This design was run with a modified .lib file in place of the original IHP SG13G2 PDK's. Gate delays, capacitances and power were changed (see the excerpt below), so these are not the results of the original IHP SG13G2. The PDK's .lef, .gds and wire RC files are unchanged.

## src/rtl/nes_bus_pkg.sv

```systemverilog
// Shared NES system-bus definitions: address type, default register addresses
// and the OAM DMA arbiter state encoding.
package nes_bus_pkg;

  typedef logic [15:0] bus_addr_t;

  localparam bus_addr_t DMA_REG_ADDR_DEF  = 16'h4014;
  localparam bus_addr_t OAM_DATA_ADDR_DEF = 16'h2004;

  typedef enum logic [2:0] {
    ST_IDLE,
    ST_HALT,
    ST_ALIGN,
    ST_READ,
    ST_WRITE
  } dma_state_e;

endpackage

```

## src/rtl/oam_dma_arbiter.sv

```systemverilog
// Arbitrates the system bus between the 6502 core and the 256-byte sprite DMA,
// stalling the CPU through RDY while a page is copied to the OAM data port.
module oam_dma_arbiter
  import nes_bus_pkg::*;
#(
  parameter logic [15:0] DMA_REG_ADDR  = DMA_REG_ADDR_DEF,
  parameter logic [15:0] OAM_DATA_ADDR = OAM_DATA_ADDR_DEF
) (
  input  logic        clk_ph1,
  input  logic        rst,
  input  logic [15:0] cpu_addr,
  input  logic [7:0]  cpu_data_out,
  input  logic        cpu_r_nw,
  input  logic [7:0]  bus_data_in,
  output logic [15:0] addr_bus,
  output logic [7:0]  data_bus_out,
  output logic        r_nw,
  output logic        cpu_rdy,
  output logic        dma_active
);

  dma_state_e state_q, state_d;
  logic       parity_q;
  logic [7:0] page_q, page_d;
  logic [7:0] idx_q, idx_d;
  logic [7:0] dma_data_q, dma_data_d;
  logic       cpu_rdy_q;
  logic       dma_active_q;
  bus_addr_t  src_addr;

  assign src_addr   = {page_q, idx_q};
  assign cpu_rdy    = cpu_rdy_q;
  assign dma_active = dma_active_q;

  always_ff @(posedge clk_ph1 or negedge rst) begin
    if (!rst) begin
      state_q      <= ST_IDLE;
      parity_q     <= 1'b0;
      page_q       <= 8'h00;
      idx_q        <= 8'h00;
      dma_data_q   <= 8'h00;
      cpu_rdy_q    <= 1'b1;
      dma_active_q <= 1'b0;
    end else begin
      state_q      <= state_d;
      parity_q     <= ~parity_q;
      page_q       <= page_d;
      idx_q        <= idx_d;
      dma_data_q   <= dma_data_d;
      // RDY/active track the state being entered so they are valid in that cycle
      cpu_rdy_q    <= (state_d == ST_IDLE);
      dma_active_q <= (state_d != ST_IDLE);
    end
  end

  always_comb begin
    state_d      = state_q;
    page_d       = page_q;
    idx_d        = idx_q;
    dma_data_d   = dma_data_q;
    addr_bus     = cpu_addr;
    data_bus_out = cpu_data_out;
    r_nw         = cpu_r_nw;

    case (state_q)
      ST_IDLE: begin
        if (!cpu_r_nw && (cpu_addr == DMA_REG_ADDR)) begin
          page_d  = cpu_data_out;
          idx_d   = 8'h00;
          state_d = ST_HALT;
        end
      end
      ST_HALT: begin
        // The CPU only honours RDY on a read; writes still in flight pass through.
        if (cpu_r_nw) begin
          state_d = parity_q ? ST_READ : ST_ALIGN;
        end
      end
      ST_ALIGN: begin
        state_d = ST_READ;
      end
      ST_READ: begin
        addr_bus     = src_addr;
        r_nw         = 1'b1;
        data_bus_out = 8'h00;
        dma_data_d   = bus_data_in;
        state_d      = ST_WRITE;
      end
      ST_WRITE: begin
        addr_bus     = OAM_DATA_ADDR;
        r_nw         = 1'b0;
        data_bus_out = dma_data_q;
        idx_d        = idx_q + 8'd1;
        state_d      = (idx_q == 8'hFF) ? ST_IDLE : ST_READ;
      end
      default: begin
        state_d = ST_IDLE;
      end
    endcase
  end

endmodule

```

## config.mk

```make
export PLATFORM = ihp-sg13g2
export DESIGN_NAME = oam_dma_arbiter
export DESIGN_NICKNAME = d
export VERILOG_FILES = /design/src/rtl/nes_bus_pkg.sv /design/src/rtl/oam_dma_arbiter.sv
export SDC_FILE = /design/constraint.sdc
export NUM_CORES = 1
export LEC_CHECK = 0
export BUFFER_PORTS_ARGS = -buffer_cell sg13g2_buf_4
export CAP_MARGIN = 40
export CORE_MARGIN = 20
export CORE_UTILIZATION = 56
export CTS_CLUSTER_SIZE = 4
export DETAILED_ROUTE_END_ITERATION = 16
export LIB_FILES = /design/modified/sg13g2_stdcell_typ_1p20V_25C.lib
export PLACE_DENSITY = 0.95
export SYNTH_ARGS = -nofsm -noshare
export SYNTH_HDL_FRONTEND = slang
export SYNTH_SLANG_ARGS = --single-unit
export TNS_END_PERCENT = 100
```

## constraint.sdc

```tcl
create_clock -name clk_ph1 -period 3.1 [get_ports clk_ph1]
set_clock_uncertainty 0.1 [all_clocks]
set_input_delay 0.62 -clock clk_ph1 [delete_from_list [all_inputs] [get_ports clk_ph1]]
set_output_delay 0.62 -clock clk_ph1 [all_outputs]
set_load 0.01 [all_outputs]
```

## ihp-sg13g2_excerpts/config.mk

```make
# Some lines of ihp-sg13g2/config.mk
# A value set with ?= is a default, which the design's own settings replace.
export DONT_USE_CELLS += \
sg13g2_lgcp_1 \
sg13g2_sighold \
sg13g2_slgcp_1 \
sg13g2_dfrbp_2
export IO_PLACER_V ?= Metal2
export IO_PLACER_H ?= Metal3
export CORE_MARGIN ?= 17.5
export PLACE_DENSITY ?= 0.65
export MIN_ROUTING_LAYER    ?= Metal2
export MAX_ROUTING_LAYER    ?= Metal5
```

## ihp-sg13g2_excerpts/tech.lef

```lef
# Some lines of ihp-sg13g2/lef/sg13g2_tech.lef
LAYER Metal2
  TYPE ROUTING ;
  DIRECTION VERTICAL ;
  PITCH 0.48 ;
  WIDTH 0.20 ;
END Metal2
LAYER Metal3
  TYPE ROUTING ;
  DIRECTION HORIZONTAL ;
  PITCH 0.42 ;
  WIDTH 0.20 ;
END Metal3
LAYER Metal4
  TYPE ROUTING ;
  DIRECTION VERTICAL ;
  PITCH 0.48 ;
  WIDTH 0.20 ;
END Metal4
LAYER Metal5
  TYPE ROUTING ;
  DIRECTION HORIZONTAL ;
  PITCH 0.42 ;
  WIDTH 0.20 ;
END Metal5
# Some lines of ihp-sg13g2/lef/sg13g2_stdcell.lef
SITE CoreSite
  CLASS CORE ;
  SIZE 0.48 BY 3.78 ;
END CoreSite
```

## ihp-sg13g2_excerpts/setRC.tcl

```tcl
# Some lines of ihp-sg13g2/setRC.tcl
# kohm/um and pF/um, for estimates until the routed wires are extracted.
set_layer_rc -layer Metal2 -resistance 2.53519E-03 -capacitance 1.69121E-04
set_layer_rc -layer Metal3 -resistance 1.54329E-03 -capacitance 1.82832E-04
set_layer_rc -layer Metal4 -resistance 6.31424E-04 -capacitance 1.66454E-04
set_layer_rc -layer Metal5 -resistance 6.84051E-04 -capacitance 8.57431E-05
set_wire_rc -signal -resistance 2.07259E-03 -capacitance 1.73072E-04
set_wire_rc -clock -resistance 2.48603E-03 -capacitance 1.44812E-04
```

## ihp-sg13g2_excerpts/modified/cells.lib

```liberty
/* Modified .lib (not the original IHP SG13G2 values) */
/* An excerpt, not the whole library; the values are the modified ones that the flow read. It holds,
   for a selection of cell families, the type with the most total area after synthesis (run 1). Some
   cells of the worst setup path after synthesis (run 1) are included. Some of that path's arcs have
   their delay table, with only the index points near the path's slews and loads. Where several
   tables fit an arc's edges, the slowest sets its delay; tables that set no delay on this path are
   left out. Further tables are examples, with their first few index points only. Other cells,
   attributes and tables are omitted. */
/* /design/modified/sg13g2_stdcell_typ_1p20V_25C.lib (modified) */
library (sg13g2_stdcell_typ_1p20V_25C) {
  delay_model : table_lookup;
  capacitive_load_unit (1,pf);
  leakage_power_unit : "1pW";
  time_unit : "1ns";
  voltage_unit : "1V";
  nom_voltage : 1.2;
  power_lut_template (POWER_7x7ds1) {
    variable_1 : input_transition_time;
    variable_2 : total_output_net_capacitance;
  }
  lu_table_template (TIMING_DELAY_7x7ds1) {
    variable_1 : input_net_transition;
    variable_2 : total_output_net_capacitance;
  }
  power_lut_template (passive_POWER_7x1ds1) {
    variable_1 : input_transition_time;
  }
  cell (sg13g2_a22oi_1) {
    area : 10.8486;
    cell_leakage_power : 99.9828;
    pin (Y) {
      direction : "output";
      function : "!((A1*A2)+(B1*B2))";
      timing () {
        related_pin : "A2";
        timing_sense : negative_unate;
        timing_type : combinational;
        when : "(A1 * B1)";
        cell_fall (TIMING_DELAY_7x7ds1) {
          index_1 ("0.0186, 0.0966, 0.174");
          index_2 ("0.001, 0.0234");
          values ( \
            "0.0614455, 0.182057", \
            "0.0997853, 0.229469", \
            "0.125869, 0.270947" \
          );
        }
      }
    }
    pin (A1) {
      direction : "input";
      capacitance : 0.00372433;
      rise_capacitance : 0.00369668;
      fall_capacitance : 0.00375198;
    }
    pin (A2) {
      direction : "input";
      capacitance : 0.00371483;
      rise_capacitance : 0.00377647;
      fall_capacitance : 0.0036532;
    }
    pin (B1) {
      direction : "input";
      capacitance : 0.00364544;
      rise_capacitance : 0.00381006;
      fall_capacitance : 0.00348084;
    }
    pin (B2) {
      direction : "input";
      capacitance : 0.00361847;
      rise_capacitance : 0.00369455;
      fall_capacitance : 0.0035424;
    }
  }
  cell (sg13g2_and2_1) {
    area : 9.072;
    pin (X) {
      direction : "output";
      function : "(A*B)";
      timing () {
        related_pin : "A";
        timing_sense : positive_unate;
        timing_type : combinational;
        cell_rise (TIMING_DELAY_7x7ds1) {
          index_1 ("0.0966, 0.174, 0.3294");
          index_2 ("0.001, 0.0234");
          values ( \
            "0.11523, 0.196847", \
            "0.139945, 0.222528", \
            "0.174875, 0.260871" \
          );
        }
      }
    }
    pin (A) {
      direction : "input";
      capacitance : 0.00340703;
      rise_capacitance : 0.00340946;
      fall_capacitance : 0.00340459;
    }
    pin (B) {
      direction : "input";
      capacitance : 0.0033984;
      rise_capacitance : 0.00346993;
      fall_capacitance : 0.00332687;
    }
  }
  cell (sg13g2_and4_2) {
    area : 16.3296;
    cell_leakage_power : 227.251;
    pin (X) {
      direction : "output";
      function : "(A*B*C*D)";
    }
    pin (A) {
      direction : "input";
      capacitance : 0.00318072;
      rise_capacitance : 0.00316903;
      fall_capacitance : 0.00319242;
    }
    pin (B) {
      direction : "input";
      capacitance : 0.00334006;
      rise_capacitance : 0.0033925;
      fall_capacitance : 0.00328762;
    }
    pin (C) {
      direction : "input";
      capacitance : 0.00333712;
      rise_capacitance : 0.00340198;
      fall_capacitance : 0.00327227;
    }
    pin (D) {
      direction : "input";
      capacitance : 0.00334611;
      rise_capacitance : 0.00342358;
      fall_capacitance : 0.00326865;
    }
  }
  cell (sg13g2_buf_1) {
    area : 7.2576;
    pin (X) {
      direction : "output";
      function : "A";
      timing () {
        related_pin : "A";
        timing_sense : positive_unate;
        timing_type : combinational;
        cell_rise (TIMING_DELAY_7x7ds1) {
          index_1 ("0.0186, 0.0966, 0.174");
          index_2 ("0.0234, 0.039");
          values ( \
            "0.138378, 0.190669", \
            "0.179074, 0.23145", \
            "0.204935, 0.257212" \
          );
        }
      }
    }
    pin (A) {
      direction : "input";
      capacitance : 0.00199178;
      rise_capacitance : 0.0020176;
      fall_capacitance : 0.00196596;
    }
  }
  cell (sg13g2_buf_2) {
    area : 9.072;
    cell_leakage_power : 179.73;
    pin (X) {
      direction : "output";
      function : "A";
      timing () {
        related_pin : "A";
        timing_sense : positive_unate;
        timing_type : combinational;
        cell_rise (TIMING_DELAY_7x7ds1) {
          index_1 ("0.0186, 0.0966");
          index_2 ("0.001, 0.0468");
          values ( \
            "0.067282, 0.151442", \
            "0.11221, 0.197668" \
          );
        }
      }
    }
    pin (A) {
      direction : "input";
      capacitance : 0.00230495;
      rise_capacitance : 0.00234344;
      fall_capacitance : 0.00226646;
    }
  }
  cell (sg13g2_dfrbpq_1) {
    area : 48.9888;
    cell_leakage_power : 479.885;
    pin (Q) {
      direction : "output";
      function : "IQ";
      timing () {
        related_pin : "CLK";
        timing_sense : non_unate;
        timing_type : rising_edge;
        cell_rise (TIMING_DELAY_7x7ds1) {
          index_1 ("0.0186, 0.0966, 0.174");
          index_2 ("0.001, 0.0234, 0.039");
          values ( \
            "0.201642, 0.285807, 0.341685", \
            "0.250109, 0.335016, 0.391043", \
            "0.283222, 0.367973, 0.423986" \
          );
        }
      }
    }
    pin (CLK) {
      direction : "input";
      capacitance : 0.00357289;
      rise_capacitance : 0.00383046;
      fall_capacitance : 0.00327238;
      internal_power () {
        rise_power (passive_POWER_7x1ds1) {
          index_1 ("0.0186, 0.0966, 0.174");
          values ( \
            "0.0108259, 0.0104473, 0.0104732" \
          );
        }
      }
    }
    pin (D) {
      direction : "input";
      capacitance : 0.00183131;
      rise_capacitance : 0.00181829;
      fall_capacitance : 0.00184434;
    }
    pin (RESET_B) {
      direction : "input";
      capacitance : 0.00656179;
      rise_capacitance : 0.0065746;
      fall_capacitance : 0.00655111;
    }
    ff (IQ,IQN) {
      clear : "RESET_B'";
      clocked_on : "CLK";
      next_state : "D";
    }
  }
  cell (sg13g2_inv_1) {
    area : 5.4432;
    cell_leakage_power : 51.0326;
    pin (Y) {
      direction : "output";
      function : "!(A)";
      timing () {
        related_pin : "A";
        timing_sense : negative_unate;
        timing_type : combinational;
        cell_rise (TIMING_DELAY_7x7ds1) {
          index_1 ("0.0186, 0.0966");
          index_2 ("0.001, 0.0234");
          values ( \
            "0.0201534, 0.083199", \
            "0.0390367, 0.124831" \
          );
        }
      }
    }
    pin (A) {
      direction : "input";
      capacitance : 0.00283878;
      rise_capacitance : 0.00289001;
      fall_capacitance : 0.00278755;
    }
  }
  cell (sg13g2_mux2_1) {
    area : 18.144;
    cell_leakage_power : 189.681;
    pin (X) {
      direction : "output";
      function : "(!S*A0)+(S*A1)";
      timing () {
        related_pin : "A0";
        timing_sense : positive_unate;
        timing_type : combinational;
        cell_rise (TIMING_DELAY_7x7ds1) {
          index_1 ("0.0186, 0.0966");
          index_2 ("0.001, 0.0234, 0.039");
          values ( \
            "0.107312, 0.203237, 0.263532", \
            "0.155551, 0.251927, 0.312353" \
          );
        }
      }
      internal_power () {
        related_pin : "S";
        rise_power (POWER_7x7ds1) {
          index_1 ("0.0186, 0.0966");
          index_2 ("0.001, 0.0234, 0.039");
          values ( \
            "0.0147951, 0.0154155, 0.0154603", \
            "0.0146463, 0.0152352, 0.0153304" \
          );
        }
      }
    }
    pin (A0) {
      direction : "input";
      capacitance : 0.00244688;
      rise_capacitance : 0.00248425;
      fall_capacitance : 0.00240951;
    }
    pin (A1) {
      direction : "input";
      capacitance : 0.00253846;
      rise_capacitance : 0.00257567;
      fall_capacitance : 0.00250124;
    }
    pin (S) {
      direction : "input";
      capacitance : 0.00444427;
      rise_capacitance : 0.004485;
      fall_capacitance : 0.00440355;
    }
  }
  cell (sg13g2_nand2_1) {
    area : 7.2576;
    cell_leakage_power : 54.4346;
    pin (Y) {
      direction : "output";
      function : "!(A*B)";
      timing () {
        related_pin : "A";
        timing_sense : negative_unate;
        timing_type : combinational;
        cell_rise (TIMING_DELAY_7x7ds1) {
          index_1 ("0.0186, 0.0966");
          index_2 ("0.001, 0.0234, 0.039");
          values ( \
            "0.0293062, 0.11205, 0.167824", \
            "0.0563802, 0.167072, 0.224835" \
          );
        }
      }
    }
    pin (A) {
      direction : "input";
      capacitance : 0.00251076;
      rise_capacitance : 0.00254705;
      fall_capacitance : 0.00247447;
    }
    pin (B) {
      direction : "input";
      capacitance : 0.00259096;
      rise_capacitance : 0.00269355;
      fall_capacitance : 0.00248837;
    }
  }
  cell (sg13g2_nor4_1) {
    area : 10.8864;
    cell_leakage_power : 142.659;
    pin (Y) {
      direction : "output";
      function : "!(A+B+C+D)";
      timing () {
        related_pin : "A";
        timing_sense : negative_unate;
        timing_type : combinational;
        cell_rise (TIMING_DELAY_7x7ds1) {
          index_1 ("0.0186, 0.0966, 0.174");
          index_2 ("0.001, 0.0234");
          values ( \
            "0.0938547, 0.309908", \
            "0.11434, 0.331025", \
            "0.12799, 0.346665" \
          );
        }
      }
    }
    pin (A) {
      direction : "input";
      capacitance : 0.00322569;
      rise_capacitance : 0.00318859;
      fall_capacitance : 0.00326278;
    }
    pin (B) {
      direction : "input";
      capacitance : 0.00324324;
      rise_capacitance : 0.00323338;
      fall_capacitance : 0.00325309;
    }
    pin (C) {
      direction : "input";
      capacitance : 0.00321012;
      rise_capacitance : 0.00322506;
      fall_capacitance : 0.00319516;
    }
    pin (D) {
      direction : "input";
      capacitance : 0.0030592;
      rise_capacitance : 0.00315842;
      fall_capacitance : 0.00295999;
    }
  }
  cell (sg13g2_o21ai_1) {
    area : 9.072;
    cell_leakage_power : 82.316;
    pin (Y) {
      direction : "output";
      function : "!((A1+A2)*B1)";
      timing () {
        related_pin : "A1";
        timing_sense : negative_unate;
        timing_type : combinational;
        cell_rise (TIMING_DELAY_7x7ds1) {
          index_1 ("0.0186, 0.0966");
          index_2 ("0.001, 0.0234, 0.039");
          values ( \
            "0.0641678, 0.214682, 0.317745", \
            "0.0915344, 0.245791, 0.349125" \
          );
        }
      }
      internal_power () {
        related_pin : "B1";
        rise_power (POWER_7x7ds1) {
          index_1 ("0.0186, 0.0966");
          index_2 ("0.001, 0.0234, 0.039");
          values ( \
            "0.00162257, 0.00211461, 0.00210731", \
            "0.00147563, 0.00188848, 0.00192582" \
          );
        }
      }
    }
    pin (A1) {
      direction : "input";
      capacitance : 0.00387728;
      rise_capacitance : 0.00398381;
      fall_capacitance : 0.00377076;
    }
    pin (A2) {
      direction : "input";
      capacitance : 0.00384169;
      rise_capacitance : 0.00405667;
      fall_capacitance : 0.00362671;
    }
    pin (B1) {
      direction : "input";
      capacitance : 0.00369107;
      rise_capacitance : 0.00379456;
      fall_capacitance : 0.00358759;
    }
  }
  cell (sg13g2_or3_1) {
    area : 12.7008;
    cell_leakage_power : 135.335;
    pin (X) {
      direction : "output";
      function : "(A+B+C)";
      timing () {
        related_pin : "A";
        timing_sense : positive_unate;
        timing_type : combinational;
        cell_rise (TIMING_DELAY_7x7ds1) {
          index_1 ("0.0186, 0.0966");
          index_2 ("0.001, 0.0234, 0.039");
          values ( \
            "0.090379, 0.185076, 0.24627", \
            "0.147619, 0.242868, 0.304006" \
          );
        }
      }
    }
    pin (A) {
      direction : "input";
      capacitance : 0.00306119;
      rise_capacitance : 0.00307368;
      fall_capacitance : 0.00304872;
    }
    pin (B) {
      direction : "input";
      capacitance : 0.0029826;
      rise_capacitance : 0.00302597;
      fall_capacitance : 0.00293924;
    }
    pin (C) {
      direction : "input";
      capacitance : 0.00283563;
      rise_capacitance : 0.00294928;
      fall_capacitance : 0.002722;
    }
  }
  cell (sg13g2_xnor2_1) {
    area : 14.5152;
    cell_leakage_power : 181.133;
    pin (Y) {
      direction : "output";
      function : "!(A^B)";
      timing () {
        related_pin : "A";
        timing_sense : non_unate;
        timing_type : combinational;
        cell_rise (TIMING_DELAY_7x7ds1) {
          index_1 ("0.0186, 0.0966");
          index_2 ("0.001, 0.0234, 0.039");
          values ( \
            "0.0582038, 0.199464, 0.295691", \
            "0.0876734, 0.233884, 0.330501" \
          );
        }
      }
    }
    pin (A) {
      direction : "input";
      capacitance : 0.00646506;
      rise_capacitance : 0.00650323;
      fall_capacitance : 0.00642689;
    }
    pin (B) {
      direction : "input";
      capacitance : 0.00585156;
      rise_capacitance : 0.00587605;
      fall_capacitance : 0.00582706;
    }
  }
}
```

(results with the modified .lib)
# The excerpt's cells in the synthesized netlist (run 1)
[synth_cells_by_type]
columns = ["cell_type", "count", "total_area_um2"]
rows = [
  ["dfrbpq_1", 30, 1469.7],
  ["mux2_1", 17, 308.4],
  ["o21ai_1", 25, 226.8],
  ["nand2_1", 25, 181.4],
  ["inv_1", 31, 168.7],
  ["a22oi_1", 11, 119.3],
  ["buf_2", 5, 45.4],
  ["nor4_1", 4, 43.5],
  ["or3_1", 3, 38.1],
  ["and4_2", 2, 32.7],
  ["xnor2_1", 2, 29.0],
  ["and2_1", 2, 18.1],
  ["buf_1", 2, 14.5],
  ["other types (19)", 37, 413.7],
  ["all cells", 196, 3109.5],
]

# Slew, load and delay along the worst setup path after synthesis (run 1)
# No wires, ideal clock.
[synth_launch]
path_type = "register to output"
launch_clk_at_ns = 0.0000
[synth_arcs]
columns = ["cell_type", "pins", "edges", "in_slew_ns", "fanout", "load_cap_pF", "cell_delay_ns", "out_arrival_ns"]
rows = [
  ["dfrbpq_1", "CLK->Q", "rise->rise", 0.0000, 4, 0.0139, 0.2384, 0.2384],
  ["buf_1", "A->X", "rise->rise", 0.0860, 10, 0.0334, 0.2072, 0.4456],
  ["and2_1", "A->X", "rise->rise", 0.1731, 5, 0.0164, 0.1964, 0.6420],
  ["buf_2", "A->X", "rise->rise", 0.0949, 10, 0.0331, 0.1712, 0.8132],
  ["a22oi_1", "A2->Y", "rise->fall", 0.0946, 1, 0.0028, 0.1092, 0.9223],
  ["inv_1", "A->Y", "fall->rise", 0.0644, 1, 0.0100, 0.0620, 0.9843],
]
[synth_path_end]
arrival_time_ns = 0.9843
required_ns = 2.3800
setup_slack_ns = 1.3957

(results with the modified .lib)
==> metrics.yaml, run 1 <==
status:
  outcome: "complete, no violations"
logic_synthesis:
  ys_top_cells_by_area: "dfrbpq_1 47%, mux2_1 9.9%, o21ai_1 7.3%"
  syn_inst: 196
  netlist_area_sq_um: 3110
  synthesis.nets: 231
  synth_top_area_cell: "dfrbpq_1"
  avgSynthCellArea_sq_um: 15.9
  ys_seq_area_share_pct: 47.3
  ys_warn_count: 1
  ys_seq_elements: 30
  synth_top_area_share_pct: 47.3
  yosysUniqueCellTypes: 32
timing:
  drv_fanout: 0
  hold_viol_final: 0
  setup_viol_count_final: 0
  fmax_ghz: 0.402
  finalCriticalPeriod_ns: 2.49
  finalMaxSlewViolations: 0
  slew_headroom_pct: 86.8
  setup_tns_ns: 0
  grt_setup_unrepaired: "false"
  fin_crit_sh_pct: 80.3
  tightest_slew_ns: 0.331
die:
  start_util_pct: 58.6
  placementRows: 19
  ios: 62
  die_w_um: 115
  die_h_um: 115
  taps: 0
  core_sq_um: 5310
  dieArea_sq_um: 13100
critical_path:
  critPathMaxFanout: 8
  cp.required_ns: 2.38
  end_kind: "primary output"
  cpLargestDelayFamily: "buffers and inverters"
  start_kind: "register"
  critPathKind: "reg -> out"
  cpMostUsedCell: "buf_1"
  path_cells: "nor2_2 > a22oi_1 > buf_1 > buf_1 > nand2_1 > o21ai_1 > buf_4"
  critPathSlowestCell: "dfrbpq_1"
  cp.arrival_ns: 1.77
  slowest_delay_ns: 0.36
  crit_buf_inv: 3
finish:
  final_nets: 310
  antenna_cells: 0
  fillers: 221
  layout-drive-gt1-share_pct: 29.5
  area_growth_syn_to_layout_pct: 34.2
  design_area_sq_um: 4170
grt:
  grt_pass1_wl_mm: 11.3
  grt_pass1_vias: 1592
  track_usage_pct: 8.37
  antenna_found_initial: 0
  grt_max_degree: 9
  grt_overflow: 0
detailed_routing:
  wl_metal2_mm: 4.17
  via_per_inst: 6.03
  firstDrtPassIters: 4
  first_iter_violations: 130
  metal4_length_um: 399
  num_vias: 1657
  top_layer: "Metal4"
  drt-total-wl_mm: 7.55
  ant_nets: 0
  drc_errors: 0
  route.metal3.wl_mm: 2.98
  routedWlPerCell_um: 27.4
clocking:
  cts_setup_buffers: 0
  clock_sinks: 30
  numCtsBuffers: 9
  cts_tree: "done"
  clkLatencyLatePin_ns: 0.27
  cts-resized-gates: 0
  clk_pin_slew_ns: 0.05
  ctsHoldBuffers: 0
  clk_path_buf_depth: 2
  cts_root_buf: "buf_4"
  htree_num_levels: 3
placed_design:
  dpl_cell_area_sq_um: 4020
  place_congestion: 0.565
  port_buffers: 61
  place_hpwl_mm: 5.99
worst_hold_path:
  hp-class: "reg -> reg"
run:
  max_cap_viol_count: 0
power:
  p_leak_nw: 115
  irDropWorstVdd_mv: 5.06
  power_density_nw_per_um2: 337
[placed cells by master (no fill, tap or decap)]
cell / synthesis / routed
and4_2: 2 / 2
mux2_1: 17 / 17
inv_1: 31 / 31
dfrbpq_1: 30 / 30
nand4_1: 2 / 2
nand2_2: 1 / 1
nor2_2: 1 / 1
nor3_2: 1 / 1
nand2_1: 25 / 25
nor2b_1: 2 / 2
xnor2_1: 2 / 2
or2_2: 1 / 1
buf_1: 2 / 15
buf_4: 1 / 72
and4_1: 1 / 1
a21o_1: 2 / 2
a22oi_1: 11 / 11
a21oi_1: 2 / 2
o21ai_1: 25 / 25
nor2_1: 5 / 5
mux2_2: 1 / 1
buf_2: 5 / 1
nor4_1: 4 / 4
or3_1: 3 / 3
and2_1: 2 / 2
a21oi_2: 1 / 1
nand3_1: 6 / 6
nand3b_1: 3 / 3
nor3_1: 2 / 2
nand2b_1: 2 / 2
or4_1: 2 / 2
[where the power goes]
| part | internal [mW] | switching [mW] |
|---|---|---|
| Clock | 0.124 | 0.106 |
| Combinational | 0.271 | 0.216 |
| Sequential | 0.636 | 0.0520 |
[state kept, by name, indices dropped and copies added (netlist names)]
name        cells
dma_data_q      8
idx_q           8
page_q          8
state_q         3
cpu_rdy         1
dma_active      1
parity_q        1
[cell families after synthesis]
family | share of synthesized area [%]
AOI/OAI and AO/OA | 13.0
muxes | 10.6
buffers and inverters | 8.58
and+or+nand+nor | 19.7
xor gates and xnor gates | 0.934
DFF | 47.3
[path summary, 6_finish.rpt]
kind                            startpoint  slack, ns  cells after the start       endpoint
worst min-delay path              parity_q       0.22                      1       parity_q
worst max-delay path            state_q[1]       0.61                      7    addr_bus[0]
worst max register to register  state_q[1]       1.28                      6      page_q[7]
worst min register to register    parity_q       0.22                      1       parity_q
max in group asynchronous              rst       1.68                      3     state_q[2]
min in group asynchronous              rst       0.50                      1  dma_data_q[7]
[Yosys cell counts]
cell      instances
dfrbpq_1         30
nor2_1            5
buf_4             1
or3_1             3
nand2_2           1
nor4_1            4
buf_8             1
inv_1            31
a21oi_1           2
mux2_1           17
nor3_2            1
nand2_1          25
or2_2             1
xnor2_1           2
nor2_2            1
nand2b_1          2
and4_1            1
and4_2            2
and2_1            2
a22oi_1          11
nor3_1            2
a21o_1            2
buf_2             5
o21ai_1          25
nand4_1           2
or4_1             2
mux2_2            1
a21oi_2           1
buf_1             2
nand3b_1          3
nand3_1           6
nor2b_1           2
[per-stage QoR]
stage               setup WS, ns  hold WS [ns]  utilization (%)  std cells  power (mW)
floorplan                   1.40         0.181                -        196       0.962
global placement            1.01         0.192             75.6        264        1.16
detailed placement         0.923         0.193             75.6        264        1.18
CTS                        0.635         0.225             78.6        275        1.41
global route               0.467         0.251             78.6        275        1.47
finish                     0.612         0.224             78.6        275        1.41
[cell type report]
cell class                 count  area [sq um]  area share (%)
timing repair buffer          77          1000            24.0
inverter                      31           169            4.04
sequential                    30          1470            35.2
multi-input combinational    126          1370            32.9
clock buffer                  11           160            3.82
[per-layer routing]
layer   vias to the layer above  global-route usage [%]
Metal3                       63                    11.2
Metal1                      848                       -
Metal2                      746                    23.9
Metal4                        0                  0.0376
Metal5                        -                       0
Power figures use the tool's default switching activity.
==> run 2: changes to the inputs <==
--- a/config.mk
+++ b/config.mk
@@ -8,11 +8,11 @@
 export BUFFER_PORTS_ARGS = -buffer_cell sg13g2_buf_4
 export CAP_MARGIN = 40
 export CORE_MARGIN = 20
-export CORE_UTILIZATION = 56
+export CORE_UTILIZATION = 52
 export CTS_CLUSTER_SIZE = 4
 export DETAILED_ROUTE_END_ITERATION = 16
 export LIB_FILES = /design/modified/sg13g2_stdcell_typ_1p20V_25C.lib
-export PLACE_DENSITY = 0.95
+export PLACE_DENSITY = 0.94
 export SYNTH_ARGS = -nofsm -noshare
 export SYNTH_HDL_FRONTEND = slang
 export SYNTH_SLANG_ARGS = --single-unit
==> constraint.sdc (replaced) <==
create_clock -name clk_ph1 -period 2.44 [get_ports clk_ph1]
set_clock_uncertainty 0.1 [all_clocks]
set_input_delay 0.488 -clock clk_ph1 [delete_from_list [all_inputs] [get_ports clk_ph1]]
set_output_delay 0.488 -clock clk_ph1 [all_outputs]
set_load 0.01 [all_outputs]
(results with the modified .lib)
==> metrics.yaml, run 2 (synthesized netlist as in run 1, its figures left out) <==
detailed_routing:
  drt-total-wl_mm: 7.21  # -4.5%
  num_vias: 1635  # -1.3%
  first_iter_violations: 115  # -12%
  drc_errors: 0  # unchanged
  ant_nets: 0  # unchanged
  via_per_inst: 5.90  # -2.0%
  wl_metal2_mm: 4.01  # -3.9%
  route.metal3.wl_mm: 2.96  # -0.64%
  metal4_length_um: 244  # -39%
  firstDrtPassIters: 4  # unchanged
  routedWlPerCell_um: 26.0  # -5.2%
clocking:
  cts_tree: "done"
  numCtsBuffers: 9  # unchanged
  cts-resized-gates: 0  # unchanged
  htree_num_levels: 3  # unchanged
  clk_pin_slew_ns: 0.05  # about the same
  cts_setup_buffers: 0  # unchanged
  clkLatencyLatePin_ns: 0.26  # about the same
  cts_root_buf: "buf_4"
  clock_sinks: 30  # unchanged
  clk_path_buf_depth: 2  # unchanged
  ctsHoldBuffers: 0  # unchanged
power:
  irDropWorstVdd_mv: 4.22  # -17%
  power_density_nw_per_um2: 423  # +26%
  p_leak_nw: 129  # +12%
grt:
  grt_pass1_wl_mm: 11.1  # -1.3%
  grt_overflow: 0  # unchanged
  grt_pass1_vias: 1683  # +5.7%
  track_usage_pct: 7.40  # -0.97 points
  antenna_found_initial: 0  # unchanged
  grt_max_degree: 9  # unchanged
timing:
  hold_viol_final: 0  # unchanged
  fin_crit_sh_pct: 93.4
  setup_tns_ns: 0  # unchanged
  finalCriticalPeriod_ns: 2.28
  grt_setup_unrepaired: "false"
  finalMaxSlewViolations: 0  # unchanged
  setup_viol_count_final: 0  # unchanged
  slew_headroom_pct: 87.2  # +0.36 points
  drv_fanout: 0  # unchanged
  tightest_slew_ns: 0.322  # -0.00900 ns
  fmax_ghz: 0.439
die:
  ios: 62  # unchanged
  start_util_pct: 56.4  # -2.2 points
  die_w_um: 117  # +2.5%
  core_sq_um: 5520  # +3.9%
  taps: 0  # unchanged
  placementRows: 19  # unchanged
  die_h_um: 117  # +2.5%
  dieArea_sq_um: 13800  # +5.0%
run:
  max_cap_viol_count: 0  # unchanged
critical_path:
  slowest_delay_ns: 0.34  # -0.02 ns
  r2r_setup_slack_ns: 0.67  # -0.61 ns
  r2r-end: "idx_q[5]"
  critPathMaxFanout: 8  # unchanged
  start_kind: "register"
  reg2reg_depth: 7  # +1
  cp.required_ns: 1.85  # -0.53 ns
  critPathSlowestCell: "dfrbpq_1"
  rr_startpoint: "state_q[1]"
  critPathKind: "reg -> out"
  cpLargestDelayFamily: "buffers and inverters"
  crit_buf_inv: 3  # unchanged
  cp.arrival_ns: 1.69  # -0.08 ns
  path_cells: "nor2b_1 > a22oi_1 > buf_1 > buf_2 > nand2_1 > o21ai_1 > buf_4"
  end_kind: "primary output"
worst_hold_path:
  whs_path_depth: 1  # unchanged
  hp-start: "parity_q"
  hp-class: "reg -> reg"
  whs_endpoint: "parity_q"
finish:
  area_growth_syn_to_layout_pct: 34.8
  final_cell_mix: "72 x buf_4, 31 x inv_1, 30 x dfrbpq_1, 25 x nand2_1, 25 x o21ai_1"
  design_area_sq_um: 4190  # +0.39%
  regArea_sq_um: 1470  # unchanged
  final_nets: 312  # +0.65%
  layout-drive-gt1-share_pct: 29.6  # +0.15 points
  final_common_cell: "buf_4"
  antenna_cells: 0  # unchanged
  top_regs: "dma_data_q (8), idx_q (8), page_q (8)"
  multi_input_area_sq_um: 1370  # unchanged
  fillers: 245  # +11%
status:
  outcome: "complete, no violations"
placed_design:
  place_congestion: 0.579  # +2.4%
  port_buffers: 61  # unchanged
  place_hpwl_mm: 6.12  # +2.2%
  dpl_cell_area_sq_um: 4030  # +0.41%
==> run 2: where the power goes <==
group          switching, mW  internal [mW]
Clock                  0.126          0.157
Combinational          0.270          0.347
Sequential            0.0632          0.809
Total                  0.459           1.31
==> run 2: how the worst max path moves through the flow <==
stage | startpoint | endpoint | slack (ns) | depth (start not counted)
2_1_floorplan | state_q[2] | data_bus_out[2] | 0.87 | 5
3_3_place_gp | cpu_addr[8] | page_q[1] | 0.55 | 6
3_5_place_dp | cpu_addr[8] | page_q[1] | 0.47 | 6
4_1_cts | state_q[2] | addr_bus[1] | 0.18 | 7
5_1_grt | state_q[2] | addr_bus[14] | 0.04 | 7
6_report | state_q[2] | addr_bus[1] | 0.16 | 7
==> run 2: final cells by class <==
class / instances / area share (%)
repair buffers: 79 / 24.3
multi-input cells: 126 / 32.8
flip-flops and latches: 30 / 35.1
clock buffers: 11 / 3.81
inverters: 31 / 4.03
==> run 2: metal layers <==
metal   GRT usage, %  up-vias  part of all wire, %
Metal1             -      854                    -
Metal2          20.1      731                   56
Metal3          10.7       50                   41
Metal4             0        0                  3.4
Metal5             0        -                    0
==> run 2: through the flow <==
step,utilization [%],hold WS (ns),setup WS [ns],total power [mW],cells
4_1_cts,76.0,0.220,0.177,1.79,277
6_report,76.0,0.212,0.161,1.77,277
3_3_place_gp,73.1,0.192,0.546,1.48,266
5_1_grt,76.0,0.237,0.0449,1.86,277
3_5_place_dp,73.1,0.203,0.465,1.50,266
2_1_floorplan,-,0.181,0.868,1.22,196
==> run 3: changes to the inputs <==
--- a/config.mk
+++ b/config.mk
@@ -5,6 +5,7 @@
 export SDC_FILE = /design/constraint.sdc
 export NUM_CORES = 1
 export LEC_CHECK = 0
+export ABC_AREA = 1
 export BUFFER_PORTS_ARGS = -buffer_cell sg13g2_buf_4
 export CAP_MARGIN = 40
 export CORE_MARGIN = 20
@@ -12,7 +13,7 @@
 export CTS_CLUSTER_SIZE = 4
 export DETAILED_ROUTE_END_ITERATION = 16
 export LIB_FILES = /design/modified/sg13g2_stdcell_typ_1p20V_25C.lib
-export PLACE_DENSITY = 0.94
+export PLACE_DENSITY = 0.93
 export SYNTH_ARGS = -nofsm -noshare
 export SYNTH_HDL_FRONTEND = slang
 export SYNTH_SLANG_ARGS = --single-unit
(results with the modified .lib)
==> metrics.yaml, run 3 <==
clocking:
  htree_num_levels: 3  # unchanged
  cts_setup_buffers: 0  # unchanged
  clkLatencyLatePin_ns: 0.27  # about the same
  cts_root_buf: "buf_4"
  ctsHoldBuffers: 0  # unchanged
  clk_pin_slew_ns: 0.05  # about the same
  cts_tree: "done"
  clock_sinks: 30  # unchanged
  clk_path_buf_depth: 2  # unchanged
  numCtsBuffers: 9  # unchanged
  cts-resized-gates: 0  # unchanged
die:
  core_sq_um: 5580  # +1.2%
  ios: 62  # unchanged
  dieArea_sq_um: 13900  # +1.1%
  die_h_um: 118  # +0.55%
  placementRows: 19  # unchanged
  die_w_um: 118  # +0.55%
  taps: 0  # unchanged
  start_util_pct: 56.6  # +0.25 points
power:
  p_seq_share_pct: 48.0  # -1.2 points
  pwr-share-comb_pct: 36.6  # +1.8 points
  p_leak_nw: 134  # +3.8%
  intPower_mw: 1.37  # +4.1%
  power_density_nw_per_um2: 452  # +6.9%
  irDropWorstVdd_mv: 3.37  # -20%
  pwr-share-clk_pct: 15.3  # -0.7 points
  switching_power_uw: 513  # +12%
  p_sw_share_pct: 27.3  # +1.4 points
logic_synthesis:
  synth_most_common_cell: "inv_1"
  yosysUniqueCellTypes: 21  # -34%
  avgSynthCellArea_sq_um: 15.3  # -3.7%
  ys_warn_count: 1  # unchanged
  ys_seq_area_share_pct: 46.5  # -0.78 points
  ys_top_cells_by_area: "dfrbpq_1 46%, inv_1 9.0%, a22oi_1 8.2%"
  syn_inst: 207  # +5.6%
  synthesis.nets: 242  # +4.8%
  synth_top_area_cell: "dfrbpq_1"
  synth_flop_cell: "dfrbpq_1"
  netlist_area_sq_um: 3160  # +1.7%
  synth_top_area_share_pct: 46.5  # -0.78 points
  synth_common_cells: "52 x inv_1, 30 x dfrbpq_1, 24 x a22oi_1, 24 x nor2_1, 10 x nor2_2"
  ys_seq_elements: 30  # unchanged
detailed_routing:
  route.metal3.wl_mm: 2.66  # -10%
  metal4_length_um: 292  # +20%
  first_iter_violations: 73  # -37%
  firstDrtPassIters: 4  # unchanged
  ant_nets: 0  # unchanged
  wl_metal2_mm: 3.73  # -7.0%
  drc_errors: 0  # unchanged
  via_per_inst: 5.45  # -7.6%
  drt-total-wl_mm: 6.68  # -7.3%
  routedWlPerCell_um: 23.3  # -11%
  num_vias: 1565  # -4.3%
grt:
  grt_max_degree: 9  # unchanged
  antenna_found_initial: 0  # unchanged
  track_usage_pct: 7.09  # -0.31 points
  grt_pass1_vias: 1620  # -3.7%
  grt_pass1_wl_mm: 10.6  # -4.8%
  grt_overflow: 0  # unchanged
timing:
  fin_crit_sh_pct: 92.1  # -1.3 points
  finalCriticalPeriod_ns: 2.25  # -0.0311 ns
  finalMaxSlewViolations: 0  # unchanged
  setup_tns_ns: 0  # unchanged
  grt_setup_unrepaired: "false"
  setup_ws_ns: 0.192  # +0.0311 ns
  drv_fanout: 0  # unchanged
  hold_viol_final: 0  # unchanged
  setup_viol_count_final: 0  # unchanged
  tightest_slew_ns: 0.379  # +0.0578 ns
  hold_slack_ns: 0.207  # -0.00507 ns
  slew_headroom_pct: 84.9  # -2.3 points
  fmax_ghz: 0.445  # +1.4%
finish:
  design_area_sq_um: 4160  # -0.74%
  final_common_cell: "buf_4"
  layout-drive-gt1-share_pct: 36.2  # +6.6 points
  regArea_sq_um: 1470  # unchanged
  multi_input_area_sq_um: 1230  # -11%
  antenna_cells: 0  # unchanged
  final_cell_mix: "72 x buf_4, 52 x inv_1, 30 x dfrbpq_1, 24 x nor2_1, 24 x a22oi_1"
  top_regs: "dma_data_q (8), idx_q (8), page_q (8)"
  area_growth_syn_to_layout_pct: 31.6
  final_nets: 322  # +3.2%
  fin_cells: 287  # +3.6%
  fillers: 271  # +11%
run:
  max_cap_viol_count: 0  # unchanged
status:
  outcome: "complete, no violations"
placed_design:
  dpl_cell_area_sq_um: 4000  # -0.77%
  place_congestion: 0.535  # -7.6%
  port_buffers: 61  # unchanged
  pre_cts_slack_ns: 0.518  # +0.0529 ns
  dp_cells: 276  # +3.8%
  place_hpwl_mm: 5.55  # -9.3%
worst_hold_path:
  hp-class: "reg -> reg"
critical_path:
  critPathKind: "reg -> out"
  cp.required_ns: 1.85  # about the same
  cp.arrival_ns: 1.66  # -0.03 ns
  critPathMaxFanout: 8  # unchanged
  start_kind: "register"
  end_kind: "primary output"
[run 3: logic make-up (layout without fill, tap and decap cells)]
family,Yosys count,count (layout),synth area share (%)
buffers and inverters,62,142,14.7
muxes,8,8,4.59
and+or+nand+nor,67,67,19.9
DFF,30,30,46.5
AOI/OAI and AO/OA,40,40,14.3
[run 3: layer usage]
layer / vias to the layer above / part of all wire, % / global-route usage (%)
Metal2: 683 / 56 / 19.9
Metal4: 0 / 4.4 / 0
Metal3: 41 / 40 / 9.78
Metal5: - / 0 / 0
Metal1: 841 / - / -
[run 3: final cells by class]
cell class                 count  area share [%]
clock buffer                  11            3.84
inverter                      55            7.41
multi-input combinational    115            29.5
sequential                    30            35.3
timing repair buffer          76            23.9
[run 3: power by group through the flow]
stage / Clock (mW) / Sequential [mW] / Combinational, mW
after floorplan: 0 / 0.893 / 0.454
after global placement: 0 / 0.905 / 0.677
after detailed placement: 0 / 0.911 / 0.699
after CTS: 0.294 / 0.903 / 0.700
after global routing: 0.315 / 0.914 / 0.760
final: 0.288 / 0.903 / 0.689
[run 3: through the flow]
stage               utilization [%]  total power, mW
floorplan                         -             1.35
global placement               71.6             1.58
detailed placement             71.6             1.61
CTS                            74.5             1.90
global route                   74.5             1.99
finish                         74.5             1.88
[run 3: final timing paths]
kind                                  from    endpoint  slack, ns  cells past startpoint
worst max-delay path            state_q[0]        r_nw       0.19                      5
worst min-delay path              parity_q    parity_q       0.21                      1
worst max register to register  state_q[0]  dma_active       0.80                      8
worst min register to register    parity_q    parity_q       0.21                      1
max in group asynchronous              rst    idx_q[5]       1.44                      2
min in group asynchronous              rst   page_q[2]       0.38                      1
[run 3: critical path: stages (launching register included)]
cell	delay, ns
dfrbpq_1	0.30
nor3_1	0.33
buf_1	0.32
inv_2	0.15
a21o_1	0.18
buf_4	0.10
